### config.mk
export PLATFORM = ihp-sg13g2
export DESIGN_NAME = rr_mux_arbiter
export DESIGN_NICKNAME = d
export VERILOG_FILES = /design/src/rtl/rr_mux_pkg.sv /design/src/rtl/rr_pick.sv /design/src/rtl/rr_mux_arbiter.sv
export SDC_FILE = /design/constraint.sdc
export NUM_CORES = 1
export LEC_CHECK = 0
export ABC_AREA = 1
export BUFFER_PORTS_ARGS = -buffer_cell sg13g2_buf_2
export CAP_MARGIN = 20
export CORE_MARGIN = 35
export CORE_UTILIZATION = 35
export CTS_CLUSTER_SIZE = 7
export DETAILED_ROUTE_END_ITERATION = 7
export MAX_ROUTING_LAYER = Metal4
export PLACE_DENSITY = 0.59
export SLEW_MARGIN = 0
export SYNTH_ARGS = -nofsm -noshare
export SYNTH_HDL_FRONTEND = slang
export SYNTH_SLANG_ARGS = --single-unit
### constraint.sdc
create_clock -name clk -period 3.7 [get_ports clk]
set_clock_uncertainty 0.15 [all_clocks]
set_input_delay 0.74 -clock clk [delete_from_list [all_inputs] [get_ports clk]]
set_output_delay 0.74 -clock clk [all_outputs]
set_load 0.05 [all_outputs]
### src/rtl/rr_mux_pkg.sv
// Shared constants and types for the round-robin mux arbiter.
package rr_mux_pkg;

    localparam int unsigned N_REQ  = 4;
    localparam int unsigned IDX_W  = 2;
    localparam int unsigned HOLD_W = 4;

    typedef enum logic [0:0] {
        StIdle = 1'b0,
        StOwn  = 1'b1
    } state_e;

    // One-hot vector with only bit idx set.
    function automatic logic [N_REQ-1:0] idx_to_onehot(input logic [IDX_W-1:0] idx);
        return N_REQ'(1) << idx;
    endfunction

endpackage

### src/rtl/rr_pick.sv
// Combinational round-robin picker: first set bit of req starting at ptr.
module rr_pick
    import rr_mux_pkg::*;
(
    input  logic [N_REQ-1:0] req,
    input  logic [IDX_W-1:0] ptr,
    output logic [N_REQ-1:0] winner,
    output logic [IDX_W-1:0] idx,
    output logic             found
);

    logic [IDX_W-1:0] cand;

    // Scan from the farthest candidate back to ptr so the nearest one wins.
    always_comb begin
        winner = '0;
        idx    = '0;
        found  = 1'b0;
        cand   = ptr;
        for (int k = int'(N_REQ) - 1; k >= 0; k--) begin
            cand = ptr + IDX_W'(k);
            if (req[cand]) begin
                winner = idx_to_onehot(cand);
                idx    = cand;
                found  = 1'b1;
            end
        end
    end

endmodule

### src/rtl/rr_mux_arbiter.sv
// Four-way round-robin arbiter with hold limit and registered data mux.
module rr_mux_arbiter
    import rr_mux_pkg::*;
#(
    parameter int unsigned MAX_HOLD = 4,
    parameter int unsigned W        = 4
) (
    input  logic             clk,
    input  logic             rst,
    input  logic [N_REQ-1:0] req,
    input  logic [W-1:0]     a,
    input  logic [W-1:0]     b,
    input  logic [W-1:0]     c,
    input  logic [W-1:0]     d,
    output logic [N_REQ-1:0] gnt,
    output logic [IDX_W-1:0] sel,
    output logic [W-1:0]     y,
    output logic             y_valid
);

    localparam logic [HOLD_W-1:0] MaxHold = HOLD_W'(MAX_HOLD);

    state_e            state_q, state_d;
    logic [N_REQ-1:0]  gnt_q, gnt_d;
    logic [IDX_W-1:0]  sel_q, sel_d;
    logic [IDX_W-1:0]  ptr_q, ptr_d;
    logic [HOLD_W-1:0] hold_q, hold_d;
    logic [W-1:0]      y_q;
    logic              y_valid_q;

    logic [IDX_W-1:0]  pick_ptr;
    logic [N_REQ-1:0]  pick_onehot;
    logic [IDX_W-1:0]  pick_idx;
    logic              pick_found;
    logic              owner_req;
    logic              others_req;
    logic              xfer;
    logic [W-1:0]      mux_data;

    // While owning, the search starts just after the owner so it is found last.
    assign pick_ptr   = (state_q == StOwn) ? sel_q + IDX_W'(1) : ptr_q;
    assign owner_req  = req[sel_q];
    assign others_req = |(req & ~gnt_q);
    assign xfer       = |(gnt_q & req);

    rr_pick u_pick (
        .req    (req),
        .ptr    (pick_ptr),
        .winner (pick_onehot),
        .idx    (pick_idx),
        .found  (pick_found)
    );

    // Next-state: grant, keep, hand over or release.
    always_comb begin
        state_d = state_q;
        gnt_d   = gnt_q;
        sel_d   = sel_q;
        ptr_d   = ptr_q;
        hold_d  = hold_q;
        unique case (state_q)
            StIdle: begin
                if (pick_found) begin
                    state_d = StOwn;
                    gnt_d   = pick_onehot;
                    sel_d   = pick_idx;
                    hold_d  = HOLD_W'(1);
                end
            end
            StOwn: begin
                if (owner_req && (hold_q < MaxHold || !others_req)) begin
                    if (hold_q < MaxHold) begin
                        hold_d = hold_q + HOLD_W'(1);
                    end
                end else begin
                    ptr_d = sel_q + IDX_W'(1);
                    if (pick_found) begin
                        gnt_d  = pick_onehot;
                        sel_d  = pick_idx;
                        hold_d = HOLD_W'(1);
                    end else begin
                        state_d = StIdle;
                        gnt_d   = '0;
                        hold_d  = '0;
                    end
                end
            end
            default: begin
                state_d = StIdle;
                gnt_d   = '0;
                hold_d  = '0;
            end
        endcase
    end

    // Arbitration state register.
    always_ff @(posedge clk or posedge rst) begin
        if (rst) begin
            state_q <= StIdle;
            gnt_q   <= '0;
            sel_q   <= '0;
            ptr_q   <= '0;
            hold_q  <= '0;
        end else begin
            state_q <= state_d;
            gnt_q   <= gnt_d;
            sel_q   <= sel_d;
            ptr_q   <= ptr_d;
            hold_q  <= hold_d;
        end
    end

    // Data select driven by the registered owner index.
    always_comb begin
        mux_data = a;
        unique case (sel_q)
            2'd0:    mux_data = a;
            2'd1:    mux_data = b;
            2'd2:    mux_data = c;
            2'd3:    mux_data = d;
            default: mux_data = a;
        endcase
    end

    // Capture owner data on each granted transfer.
    always_ff @(posedge clk or posedge rst) begin
        if (rst) begin
            y_q       <= '0;
            y_valid_q <= 1'b0;
        end else begin
            y_valid_q <= xfer;
            if (xfer) begin
                y_q <= mux_data;
            end
        end
    end

    assign gnt     = gnt_q;
    assign sel     = sel_q;
    assign y       = y_q;
    assign y_valid = y_valid_q;

endmodule

==> results of run 1 <==
## worst max-delay path, stage by stage
cell     delay (ns)
buf_2          0.09
nor4_1         0.26
inv_1          0.08
nor2_1         0.09
inv_1          0.05
nand2_1        0.08
inv_2          0.09
a21o_1         0.12
a21oi_1        0.06
## cells in the mapped netlist, drive strengths merged
cell type  instances  area (um2)
nand4              3        32.7
a21oi             12         109
o21ai             11        99.8
xnor2              1        14.5
nor2b              1        12.7
and2               4        36.3
nor4               1        10.9
nand3             10        90.7
a22oi             14         152
nand2             51         403
dfrbpq            18         882
mux2               1        18.1
inv               26         149
nor2              20         152
buf                3        54.4
nand2b             4        36.3
a21o               1        12.7
## layout make-up
class / count / area share, %
multi-input combinational: 134 / 45.1
sequential: 18 / 33.6
timing repair buffer: 37 / 12.5
inverter: 26 / 5.67
clock buffer: 5 / 2.77
clock inverter: 2 / 0.415
## state kept, by name, indices dropped and copies added (netlist names)
| name | cells |
|---|---|
| gnt | 4 |
| hold_q | 4 |
| y | 4 |
| ptr_q | 2 |
| sel | 2 |
| state_q | 1 |
| y_valid | 1 |
## through the flow
step / cells / power, mW / hold WS, ns / setup WS (ns)
after global placement: 215 / 1.06 / 0.134 / 1.77
after global routing: 222 / 1.23 / 0.167 / 1.80
final: 222 / 1.14 / 0.146 / 1.96
after floorplan: 181 / 0.912 / 0.116 / 2.00
after detailed placement: 215 / 1.06 / 0.140 / 1.76
after CTS: 222 / 1.16 / 0.152 / 1.96
## layer usage
metal	part of all wire, %	global-route usage, %
Metal5	0	-
Metal4	0.59	0
Metal3	48	5.63
Metal2	51	6.90
## cell families (layout without fill, tap and decap cells)
family	after synthesis	count (layout)	share of synthesized area, %
buffers and inverters	29	70	8.97
xor gates and xnor gates	1	1	0.641
DFF	18	18	38.9
muxes	1	1	0.801
and+or+nand+nor	94	94	34.2
AOI/OAI and AO/OA	38	38	16.5
## final timing paths
path                                from         to  slack, ns  depth (start not counted)
worst max-delay path              req[2]  hold_q[1]       1.96                          9
worst min-delay path            ptr_q[1]   ptr_q[1]       0.15                          2
worst max register to register   state_q     gnt[1]       2.00                         13
worst min register to register  ptr_q[1]   ptr_q[1]       0.15                          2
max in group asynchronous            rst    y_valid       2.42                          3
min in group asynchronous            rst       y[1]       0.68                          2
## power breakdown
group	internal (mW)	switching, mW
Clock	0.0512	0.0443
Combinational	0.207	0.424
Sequential	0.383	0.0319
## layout by cell type (no fill, tap or decap), types with 3 or more instances in the layout
cell type and n:
a21oi_1 12, a22oi_1 14, and2_1 4, buf_1 5, buf_2 32, buf_4 5
dfrbpq_1 18, inv_1 24, inv_2 4, nand2_1 42, nand2_2 9, nand2b_1 4
nand3_1 10, nand4_1 3, nor2_1 18, o21ai_1 11
==> results.txt, run 1 <==
----------------------------------------------------
[Synthesis]
  Average cell area after synthesis ... 12.5 um2
  Sequential area share after synthesis ... 38.9%
  Area of the mapped netlist ... 2270 um2
  Synthesis Warnings ... 1
  Count of different cell masters after synthesis ... 21
  Post-synthesis register bit count ... 18
  Number of cells produced by synthesis ... 181
  Post-Synthesis Net Count ... 203

[Clocking]
  Number of buffers inserted by post-CTS setup repair ... 0
  Post-cts resize count ... 0
  Clock latency reported for the late side of the worst-skew pair ... 0.19 ns
  Clock input transition at the sequential cells of the worst setup and hold paths ... 0.04 ns
  Total of hold buffers inserted after clock tree synthesis ... 0
  H-tree level count ... 2
  Largest buffer count on any clock path ... 2
  TritonCTS Sinks ... 18
  Root buffer selected by CTS ... buf_4
  CTS tree ... done
  Num CTS Buffers ... 5

[Run]
  Reported max-cap violation count ... 0

[Global route]
  Pin count of the biggest net entering global routing ... 9
  Overall routing resource usage ... 4.30%
  Wire length of the first global-routing pass ... 7830 um
  Via count of the first global-routing pass ... 1311
  Initial antenna violation count ... 0
  Global route total overflow ... 0

[Floorplanning]
  Well-tap cell count ... 0
  Initial core utilization ... 37.4%
  X dimension of the die ... 150 um
  Top-Level Pins ... 33
  Core Area ... 6060 um2
  Core Rows ... 20
  Floorplan die area ... 22600 um2
  Die outline height ... 150 um

[Timing]
  F_max ... 0.576 GHz
  Count of pins over their slew limit ... 0
  Hold Fails Final Rpt ... 0
  Post-Route Setup TNS ... 0 ns
  Worst-case headroom to the max-slew limit ... 88.6%
  Setup-violating endpoint count in the final report ... 0
  Transition at the pin with the smallest max-transition slack ... 0.285 ns
  Number of max-fanout violations in the final report ... 0
  Unrepaired setup endpoints after global routing ... no
  Minimum period implied by the final worst setup slack ... 1.74 ns
  Tcrit/Tclk final ... 46.9%

[Placement]
  Final weighted congestion of routability-driven global placement ... 0.658
  HPWL after DPL ... 4480 um
  Input/output buffers ... 32
  Cell Area, Placed ... 2540 um2

[Cells and area]
  Fraction of layout cells with a size suffix above 1 ... 23.9%
  Number of fill cells ... 404
  Layout area overhead ... 15.7%
  Area of all sequential standard cells ... 882 um2
  Final #Nets ... 244
  Final core utilization ... 43.3%
  Combined area of the multi-input logic cells ... 1180 um2
  Final instance area ... 2620 um2
  Number of antenna repair diodes ... 0

[Status]
  Run status ... completed

[Detailed routing]
  Wire length per cell ... 23.7 um
  Metal3 wire length ... 2530 um
  Drt initial violations ... 53
  Metal4 Wirelength ... 31 um
  ANT nets after route ... 0
  Final routed wirelength across all metal layers ... 5250 um
  Routed vias ... 1260
  Total DRC errors in the routed layout ... 0
  Number of optimization iterations in the first detailed-route pass ... 4
  Detailed-routing wirelength on Metal2 ... 2690 um
  Mean number of vias per cell ... 5.68

[Hold path]
  Classification of the worst-slack hold path ... reg -> reg

[Critical path]
  Endpoint class of the critical path ... register
  Endpoint required time on the critical path ... 3.61 ns
  Path type of the worst setup path ... in -> reg
  Max FO, Critical Path ... 7
  Startpoint types ... input port
  Arrival @ worst endpoint ... 1.65 ns

[Pwr]
  Leakage Power ... 223 nW
  Pwr/cell area ... 436 nW/um2
  Max IR drop VDD ... 0.00504 V

----------------------------------------------------
No activity file was read; power rests on OpenSTA's default activity.
==> run 2: changes to the inputs <==
--- a/config.mk
+++ b/config.mk
@@ -5,7 +5,7 @@
 export SDC_FILE = /design/constraint.sdc
 export NUM_CORES = 1
 export LEC_CHECK = 0
-export ABC_AREA = 1
+export ABC_AREA = 0
 export BUFFER_PORTS_ARGS = -buffer_cell sg13g2_buf_2
 export CAP_MARGIN = 20
 export CORE_MARGIN = 35
==> constraint.sdc (replaced) <==
create_clock -name clk -period 1.6 [get_ports clk]
set_clock_uncertainty 0.15 [all_clocks]
set_input_delay 0.32 -clock clk [delete_from_list [all_inputs] [get_ports clk]]
set_output_delay 0.32 -clock clk [all_outputs]
set_load 0.05 [all_outputs]
==> run 2 against run 1 <==
Synthesized area decreased by 4.8%. Wire length decreased by 12%. First-iteration DRC count down 34%. Non-clock buffer count increased by 6. Flip-flop and latch count stayed put. Register-to-register slack worse by 1.8 ns. Core utilization decreased by 1.1 points.
==> results.txt, run 2 <==
----------------------------------------------------
[Status]
  Run status ... completed (unchanged)

[Critical path]
  Count of cells along the worst register-to-register path ... 6 (was 13)
  Endpoint of the lowest-slack register-to-register path ... gnt[0] (was gnt[1])
  Startpoint types ... register (was input port)
  Endpoint class of the critical path ... primary output (was register)
  Path type of the worst setup path ... reg -> out (was in -> reg)
  Endpoint of the worst setup timing path ... sel[1] (was hold_q[1])
  Worst setup path startpoint ... sel[1] (was req[2])
  Reg2reg start ... gnt[3] (was state_q)
  Arrival @ worst endpoint ... 1.03 ns (was 1.65 ns)
  Endpoint required time on the critical path ... 1.13 ns (was 3.61 ns)
  Register-to-register setup slack ... 0.23 ns (was 2.00 ns)
  Max FO, Critical Path ... 6 (was 7)

[Synthesis]
  Ranking of synthesized cells by instance count ... dfrbpq_1 (18), inv_1 (14), o21ai_1 (13), nor2_1 (12), mux2_1 (11) (was nand2_1 (42), inv_1 (22), dfrbpq_1 (18), nor2_1 (18), a22oi_1 (14))
  Number of cells produced by synthesis ... 126 (was 181)
  Leading area contributor after synthesis ... dfrbpq_1 (unchanged)
  Synthesis Warnings ... 1 (unchanged)
  Count of different cell masters after synthesis ... 29 (was 21)
  Sequential area share after synthesis ... 40.9% (was 38.9%)
  Synth Flop Type ... dfrbpq_1 (unchanged)
  Most instantiated library cell after synthesis ... dfrbpq_1 (was nand2_1)
  Average cell area after synthesis ... 17.1 um2 (was 12.5 um2)
  Top cells by area in the synthesized netlist ... dfrbpq_1 (41%), mux2_1 (9.3%), mux4_1 (7.1%) (was dfrbpq_1 (39%), nand2_1 (13%), a22oi_1 (6.7%))
  Proportion of netlist area held by the largest area contributor ... 40.9% (was 38.9%)
  Area of the mapped netlist ... 2160 um2 (was 2270 um2)
  Post-Synthesis Net Count ... 148 (was 203)
  Post-synthesis register bit count ... 18 (unchanged)

[Pwr]
  Pwr/cell area ... 901 nW/um2 (was 436 nW/um2)
  Pwr Total ... 2.25 mW (was 1.14 mW)
  Leakage Power ... 225 nW (was 223 nW)
  Max IR drop VDD ... 0.00392 V (was 0.00504 V)

[Detailed routing]
  Total DRC errors in the routed layout ... 0 (unchanged)
  Mean number of vias per cell ... 5.93 (was 5.68)
  Drt initial violations ... 35 (was 53)
  Routed vias ... 1008 (was 1260)
  Metal3 wire length ... 2530 um (about the same)
  Final routed wirelength across all metal layers ... 4630 um (was 5250 um)
  Metal4 Wirelength ... 44 um (was 31 um)
  Number of optimization iterations in the first detailed-route pass ... 4 (unchanged)
  Wire length per cell ... 27.2 um (was 23.7 um)
  ANT nets after route ... 0 (unchanged)
  Detailed-routing wirelength on Metal2 ... 2050 um (was 2690 um)

[Cells and area]
  Final #Nets ... 192 (was 244)
  Fraction of layout cells with a size suffix above 1 ... 26.5% (was 23.9%)
  Top library cells by usage in the layout, fill and taps aside ... buf_2 (34), dfrbpq_1 (18), inv_1 (16) (was nand2_1 (42), buf_2 (32), inv_1 (24))
  Layout area overhead ... 15.5% (was 15.7%)
  Final instance area ... 2490 um2 (was 2620 um2)
  Number of fill cells ... 376 (was 404)
  Final non-filler cell total ... 170 (was 222)
  Commonest non-fill, non-tap cell in the layout ... buf_2 (was nand2_1)
  Number of antenna repair diodes ... 0 (unchanged)

[Global route]
  Overall routing resource usage ... 3.88% (was 4.30%)
  Wire length of the first global-routing pass ... 6720 um (was 7830 um)
  Via count of the first global-routing pass ... 1063 (was 1311)
  Global route total overflow ... 0 (unchanged)
  Pin count of the biggest net entering global routing ... 9 (unchanged)
  Initial antenna violation count ... 0 (unchanged)

[Floorplanning]
  Top-Level Pins ... 33 (unchanged)
  X dimension of the die ... 149 um (was 150 um)
  Core Area ... 5910 um2 (was 6060 um2)
  Core Rows ... 20 (unchanged)
  Well-tap cell count ... 0 (unchanged)
  Floorplan die area ... 22100 um2 (was 22600 um2)
  Initial core utilization ... 36.5% (was 37.4%)
  Die outline height ... 149 um (was 150 um)

[Placement]
  HPWL after DPL ... 3990 um (was 4480 um)
  Cell Area, Placed ... 2410 um2 (was 2540 um2)
  Total placed cells including tap cells ... 163 (was 215)
  Input/output buffers ... 32 (unchanged)
  Final weighted congestion of routability-driven global placement ... 0.711 (was 0.658)

[Timing]
  Unrepaired setup endpoints after global routing ... no (unchanged)
  Number of max-fanout violations in the final report ... 0 (unchanged)
  Hold Fails Final Rpt ... 0 (unchanged)
  F_max ... 0.665 GHz
  Post-Route Setup TNS ... 0 ns (unchanged)
  Setup-violating endpoint count in the final report ... 0 (unchanged)
  Count of pins over their slew limit ... 0 (unchanged)
  Transition at the pin with the smallest max-transition slack ... 0.265 ns (was 0.285 ns)
  Tcrit/Tclk final ... 94.0%
  Worst-case headroom to the max-slew limit ... 89.4% (was 88.6%)
  Minimum period implied by the final worst setup slack ... 1.50 ns

[Clocking]
  Number of buffers inserted by post-CTS setup repair ... 0 (unchanged)
  Largest buffer count on any clock path ... 2 (unchanged)
  TritonCTS Sinks ... 18 (unchanged)
  Clock input transition at the sequential cells of the worst setup and hold paths ... 0.04 ns (about the same)
  Post-cts resize count ... 0 (unchanged)
  H-tree level count ... 2 (unchanged)
  Total of hold buffers inserted after clock tree synthesis ... 0 (unchanged)
  Num CTS Buffers ... 5 (unchanged)
  CTS tree ... done (unchanged)
  Clock latency reported for the late side of the worst-skew pair ... 0.18 ns (was 0.19 ns)
  Root buffer selected by CTS ... buf_4 (unchanged)

[Hold path]
  Classification of the worst-slack hold path ... reg -> reg (unchanged)

[Run]
  Reported max-cap violation count ... 0 (unchanged)

----------------------------------------------------
run 2: changes by cell type after synthesis, sizes merged, moves of 6 or more:
cell,change
a21oi,-9
nand3,-9
a22oi,-8
mux2,+11
inv,-12
nand2,-42
nor2,-6
run 2: critical path, cell delays in order (launching register included):
cell      delay (ns)
dfrbpq_1        0.23
buf_1           0.14
buf_1           0.26
buf_2           0.22
run 2: how the worst min path moves through the flow:
stage | from | to | slack [ns] | cells past startpoint
finish | hold_q[3] | hold_q[3] | 0.15 | 2
global route | hold_q[2] | hold_q[2] | 0.17 | 2
CTS | hold_q[3] | hold_q[3] | 0.15 | 2
detailed placement | hold_q[3] | hold_q[3] | 0.14 | 2
global placement | hold_q[3] | hold_q[3] | 0.14 | 2
floorplan | hold_q[3] | hold_q[3] | 0.11 | 2
run 2: layout make-up:
type / count / area (um2) / share of cell area [%]
Inverter: 14 / 76.2 / 3.06
Sequential cell: 18 / 882 / 35.4
Clock buffer: 5 / 72.6 / 2.91
Clock inverter: 2 / 10.9 / 0.437
Timing Repair Buffer: 43 / 374 / 15.0
Multi-Input combinational cell: 88 / 1080 / 43.2
run 2: per-layer routing:
| metal | vias up | GRT usage, % | part of all wire, % |
|---|---|---|---|
| Metal5 | - | - | 0 |
| Metal3 | 8 | 5.59 | 55 |
| Metal2 | 458 | 5.60 | 44 |
| Metal4 | 0 | 0 | 0.95 |
| Metal1 | 542 | - | - |
run 2: report_power, final:
part | total [mW] | switching, mW | internal [mW]
sequential | 0.960 | 0.0913 | 0.869
combinational | 1.07 | 0.571 | 0.497
clock | 0.217 | 0.0989 | 0.118
run 2: cells by family (layout without fill, tap and decap cells):
logic type | after synthesis | in the layout | synth area share (%)
buffers and inverters | 20 | 64 | 9.25
xor gates and xnor gates | 1 | 1 | 0.673
AOI/OAI and AO/OA | 28 | 28 | 13.5
muxes | 16 | 16 | 17.2
and+or+nand+nor | 43 | 43 | 18.4
DFF | 18 | 18 | 40.9
run 2: per-stage QoR:
stage	setup slack, ns	utilization, %	hold slack [ns]
floorplan	0.217	-	0.115
global placement	0.113	40.7	0.137
detailed placement	0.0985	40.7	0.137
CTS	0.0636	42.1	0.150
global route	0.0130	42.1	0.166
finish	0.0957	42.1	0.146
==> run 3: changes to the inputs <==
--- a/config.mk
+++ b/config.mk
@@ -14,6 +14,8 @@
 export DETAILED_ROUTE_END_ITERATION = 7
 export MAX_ROUTING_LAYER = Metal4
 export PLACE_DENSITY = 0.59
+export SETUP_SLACK_MARGIN = 0.3
+export SKIP_CTS_REPAIR_TIMING = 1
 export SLEW_MARGIN = 0
 export SYNTH_ARGS = -nofsm -noshare
 export SYNTH_HDL_FRONTEND = slang
==> run 3 against run 2 <==
Die area did not move. Register-to-register slack improved by 0.11 ns. Count of clock-buffer cells in the layout increased by 1. Combinational power grew 8%. Non-clock buffer count up 10. Via count rose by 6.9%. Sequential share of layout area fell by 0.87 points. Wire length is 7.4% higher. Critical path type is now reg -> reg.
==> results.txt, run 3 (synthesis results as in run 2) <==
----------------------------------------------------
[Status]
  Run status ... completed (unchanged)

[Placement]
  Total placed cells including tap cells ... 165 (was 163)
  Input/output buffers ... 32 (unchanged)
  Cell Area, Placed ... 2430 um2 (was 2410 um2)
  HPWL after DPL ... 4110 um (was 3990 um)
  Final weighted congestion of routability-driven global placement ... 0.703 (was 0.711)

[Clocking]
  TritonCTS Sinks ... 18 (unchanged)
  Largest buffer count on any clock path ... 2 (unchanged)
  Clock latency reported for the late side of the worst-skew pair ... 0.19 ns (was 0.18 ns)
  Root buffer selected by CTS ... buf_4 (unchanged)
  Num CTS Buffers ... 5 (unchanged)
  Clock input transition at the sequential cells of the worst setup and hold paths ... 0.04 ns (about the same)
  H-tree level count ... 2 (unchanged)
  CTS tree ... done (unchanged)

[Hold path]
  Min-Delay Path Depth ... 2 (unchanged)
  Classification of the worst-slack hold path ... reg -> reg (unchanged)

[Global route]
  Initial antenna violation count ... 0 (unchanged)
  Global route total overflow ... 0 (unchanged)
  Via count of the first global-routing pass ... 1131 (was 1063)
  Overall routing resource usage ... 4.15% (was 3.88%)
  Pin count of the biggest net entering global routing ... 9 (unchanged)
  Wire length of the first global-routing pass ... 7230 um (was 6720 um)

[Critical path]
  Endpoint required time on the critical path ... 1.52 ns (was 1.13 ns)
  Arrival @ worst endpoint ... 1.18 ns (was 1.03 ns)
  Startpoint types ... register (unchanged)
  Ordered list of cells on the worst path ... buf_2 -> xnor2_1 -> a21oi_2 -> a21o_1 -> o21ai_1 -> mux2_1 (was buf_1 -> buf_1 -> buf_2)
  Max FO, Critical Path ... 5 (was 6)
  Top Family by Delay on Critical Path ... compound AO/OA/AOI/OAI gates (was buffers and inverters)
  Worst Path Buf+Inv ... 1 (was 3)
  Count of cells along the worst register-to-register path ... 6 (unchanged)
  Slowest cell on the critical path ... dfrbpq_2 (was buf_1)
  Worst path max stage delay ... 0.22 ns (was 0.26 ns)
  Endpoint class of the critical path ... register (was primary output)
  Number of gates on the worst path with buffers counted ... 6 (was 3)
  Path type of the worst setup path ... reg -> reg (was reg -> out)

[Detailed routing]
  Routed vias ... 1078 (was 1008)
  Wire length per cell ... 27.5 um (was 27.2 um)
  Detailed-routing wirelength on Metal2 ... 2330 um (was 2050 um)
  Mean number of vias per cell ... 5.96 (was 5.93)
  ANT nets after route ... 0 (unchanged)
  Total DRC errors in the routed layout ... 0 (unchanged)
  Final routed wirelength across all metal layers ... 4970 um (was 4630 um)
  Metal3 wire length ... 2640 um (was 2530 um)
  Metal4 Wirelength ... 6 um (was 44 um)
  Number of optimization iterations in the first detailed-route pass ... 4 (unchanged)
  Drt initial violations ... 45 (was 35)

[Floorplanning]
  X dimension of the die ... 149 um (unchanged)
  Well-tap cell count ... 0 (unchanged)
  Initial core utilization ... 36.5% (unchanged)
  Core Area ... 5910 um2 (unchanged)
  Floorplan die area ... 22100 um2 (unchanged)
  Core Rows ... 20 (unchanged)
  Die outline height ... 149 um (unchanged)
  Top-Level Pins ... 33 (unchanged)

[Timing]
  Unrepaired setup endpoints after global routing ... no (unchanged)
  Hold Fails Final Rpt ... 0 (unchanged)
  Count of pins over their slew limit ... 0 (unchanged)
  Transition at the pin with the smallest max-transition slack ... 0.213 ns (was 0.265 ns)
  F_max ... 0.791 GHz (was 0.665 GHz)
  Post-Route Setup TNS ... 0 ns (unchanged)
  Minimum period implied by the final worst setup slack ... 1.26 ns (was 1.50 ns)
  Worst-case headroom to the max-slew limit ... 91.5% (was 89.4%)
  Number of max-fanout violations in the final report ... 0 (unchanged)
  Tcrit/Tclk final ... 79.0% (was 94.0%)
  Setup-violating endpoint count in the final report ... 0 (unchanged)

[Pwr]
  Pwr/cell area ... 913 nW/um2 (was 901 nW/um2)
  Pwr Total ... 2.37 mW (was 2.25 mW)
  Leakage Power ... 220 nW (was 225 nW)
  Max IR drop VDD ... 0.00604 V (was 0.00392 V)

[Cells and area]
  Number of fill cells ... 377 (was 376)
  Top library cells by usage in the layout, fill and taps aside ... buf_2 (35), buf_1 (19), inv_1 (16) (was buf_2 (34), dfrbpq_1 (18), inv_1 (16))
  Number of antenna repair diodes ... 0 (unchanged)
  Commonest non-fill, non-tap cell in the layout ... buf_2 (unchanged)
  Final non-filler cell total ... 181 (was 170)
  Final instance area ... 2590 um2 (was 2490 um2)
  Fraction of layout cells with a size suffix above 1 ... 29.8% (was 26.5%)
  Layout area overhead ... 20.1% (was 15.5%)
  Final #Nets ... 202 (was 192)
  Final core utilization ... 43.8% (was 42.1%)

[Run]
  Reported max-cap violation count ... 0 (unchanged)

----------------------------------------------------
==> run 3: cell types whose count changed in the layout (fill, tap and decap cells not counted) <==
cell	change
a21oi_1	-1
a21oi_2	+1
buf_1	+10
buf_2	+1
dfrbpq_2	+7
dfrbpq_1	-7
==> run 3: per-stage QoR <==
step | worst slack (ns) | hold slack (ns)
2_1_floorplan | 0.301 | 0.115
5_1_grt | 0.292 | 0.166
4_1_cts | 0.220 | 0.151
3_3_place_gp | 0.111 | 0.139
3_5_place_dp | 0.0761 | 0.139
6_report | 0.337 | 0.144
==> run 3: where the power goes <==
part	internal [mW]	total, mW	switching [mW]
Combinational	0.552	1.16	0.605
Sequential	0.880	0.978	0.0974
Clock	0.125	0.232	0.106
Total	1.56	2.37	0.809
==> run 3: worst register-to-register path: cells and delay by family (launching register included) <==
family          cells  stage delay (ns)
xor+xnor            1             0.13
mux                 1             0.12
flops               1             0.22
buf+inv             1             0.11
compound gates      3             0.42
==> run 3: path summary, 6_finish.rpt <==
kind | startpoint | to | slack, ns
max in group asynchronous | rst | gnt[2] | 0.69
min in group asynchronous | rst | state_q | 0.32
hold reg to reg | hold_q[2] | hold_q[2] | 0.14
setup / recovery | sel[1] | gnt[2] | 0.34
hold / removal | hold_q[2] | hold_q[2] | 0.14
setup reg to reg | sel[1] | gnt[2] | 0.34
==> run 3: layout make-up <==
class | instances | area (um2) | share of cell area (%)
multi-input cells | 88 | 1080 | 41.7
repair buffers | 53 | 448 | 17.3
clock buffers | 6 | 79.8 | 3.08
flip-flops and latches | 18 | 894 | 34.5
inverters | 14 | 76.2 | 2.94
clock inverters | 2 | 10.9 | 0.420
==> run 3: metal layers <==
metal	up-vias	track usage [%]	part of all wire, %
Metal1	569	-	-
Metal5	-	-	0
Metal2	505	6.17	47
Metal3	4	5.83	53
Metal4	0	0	0.12
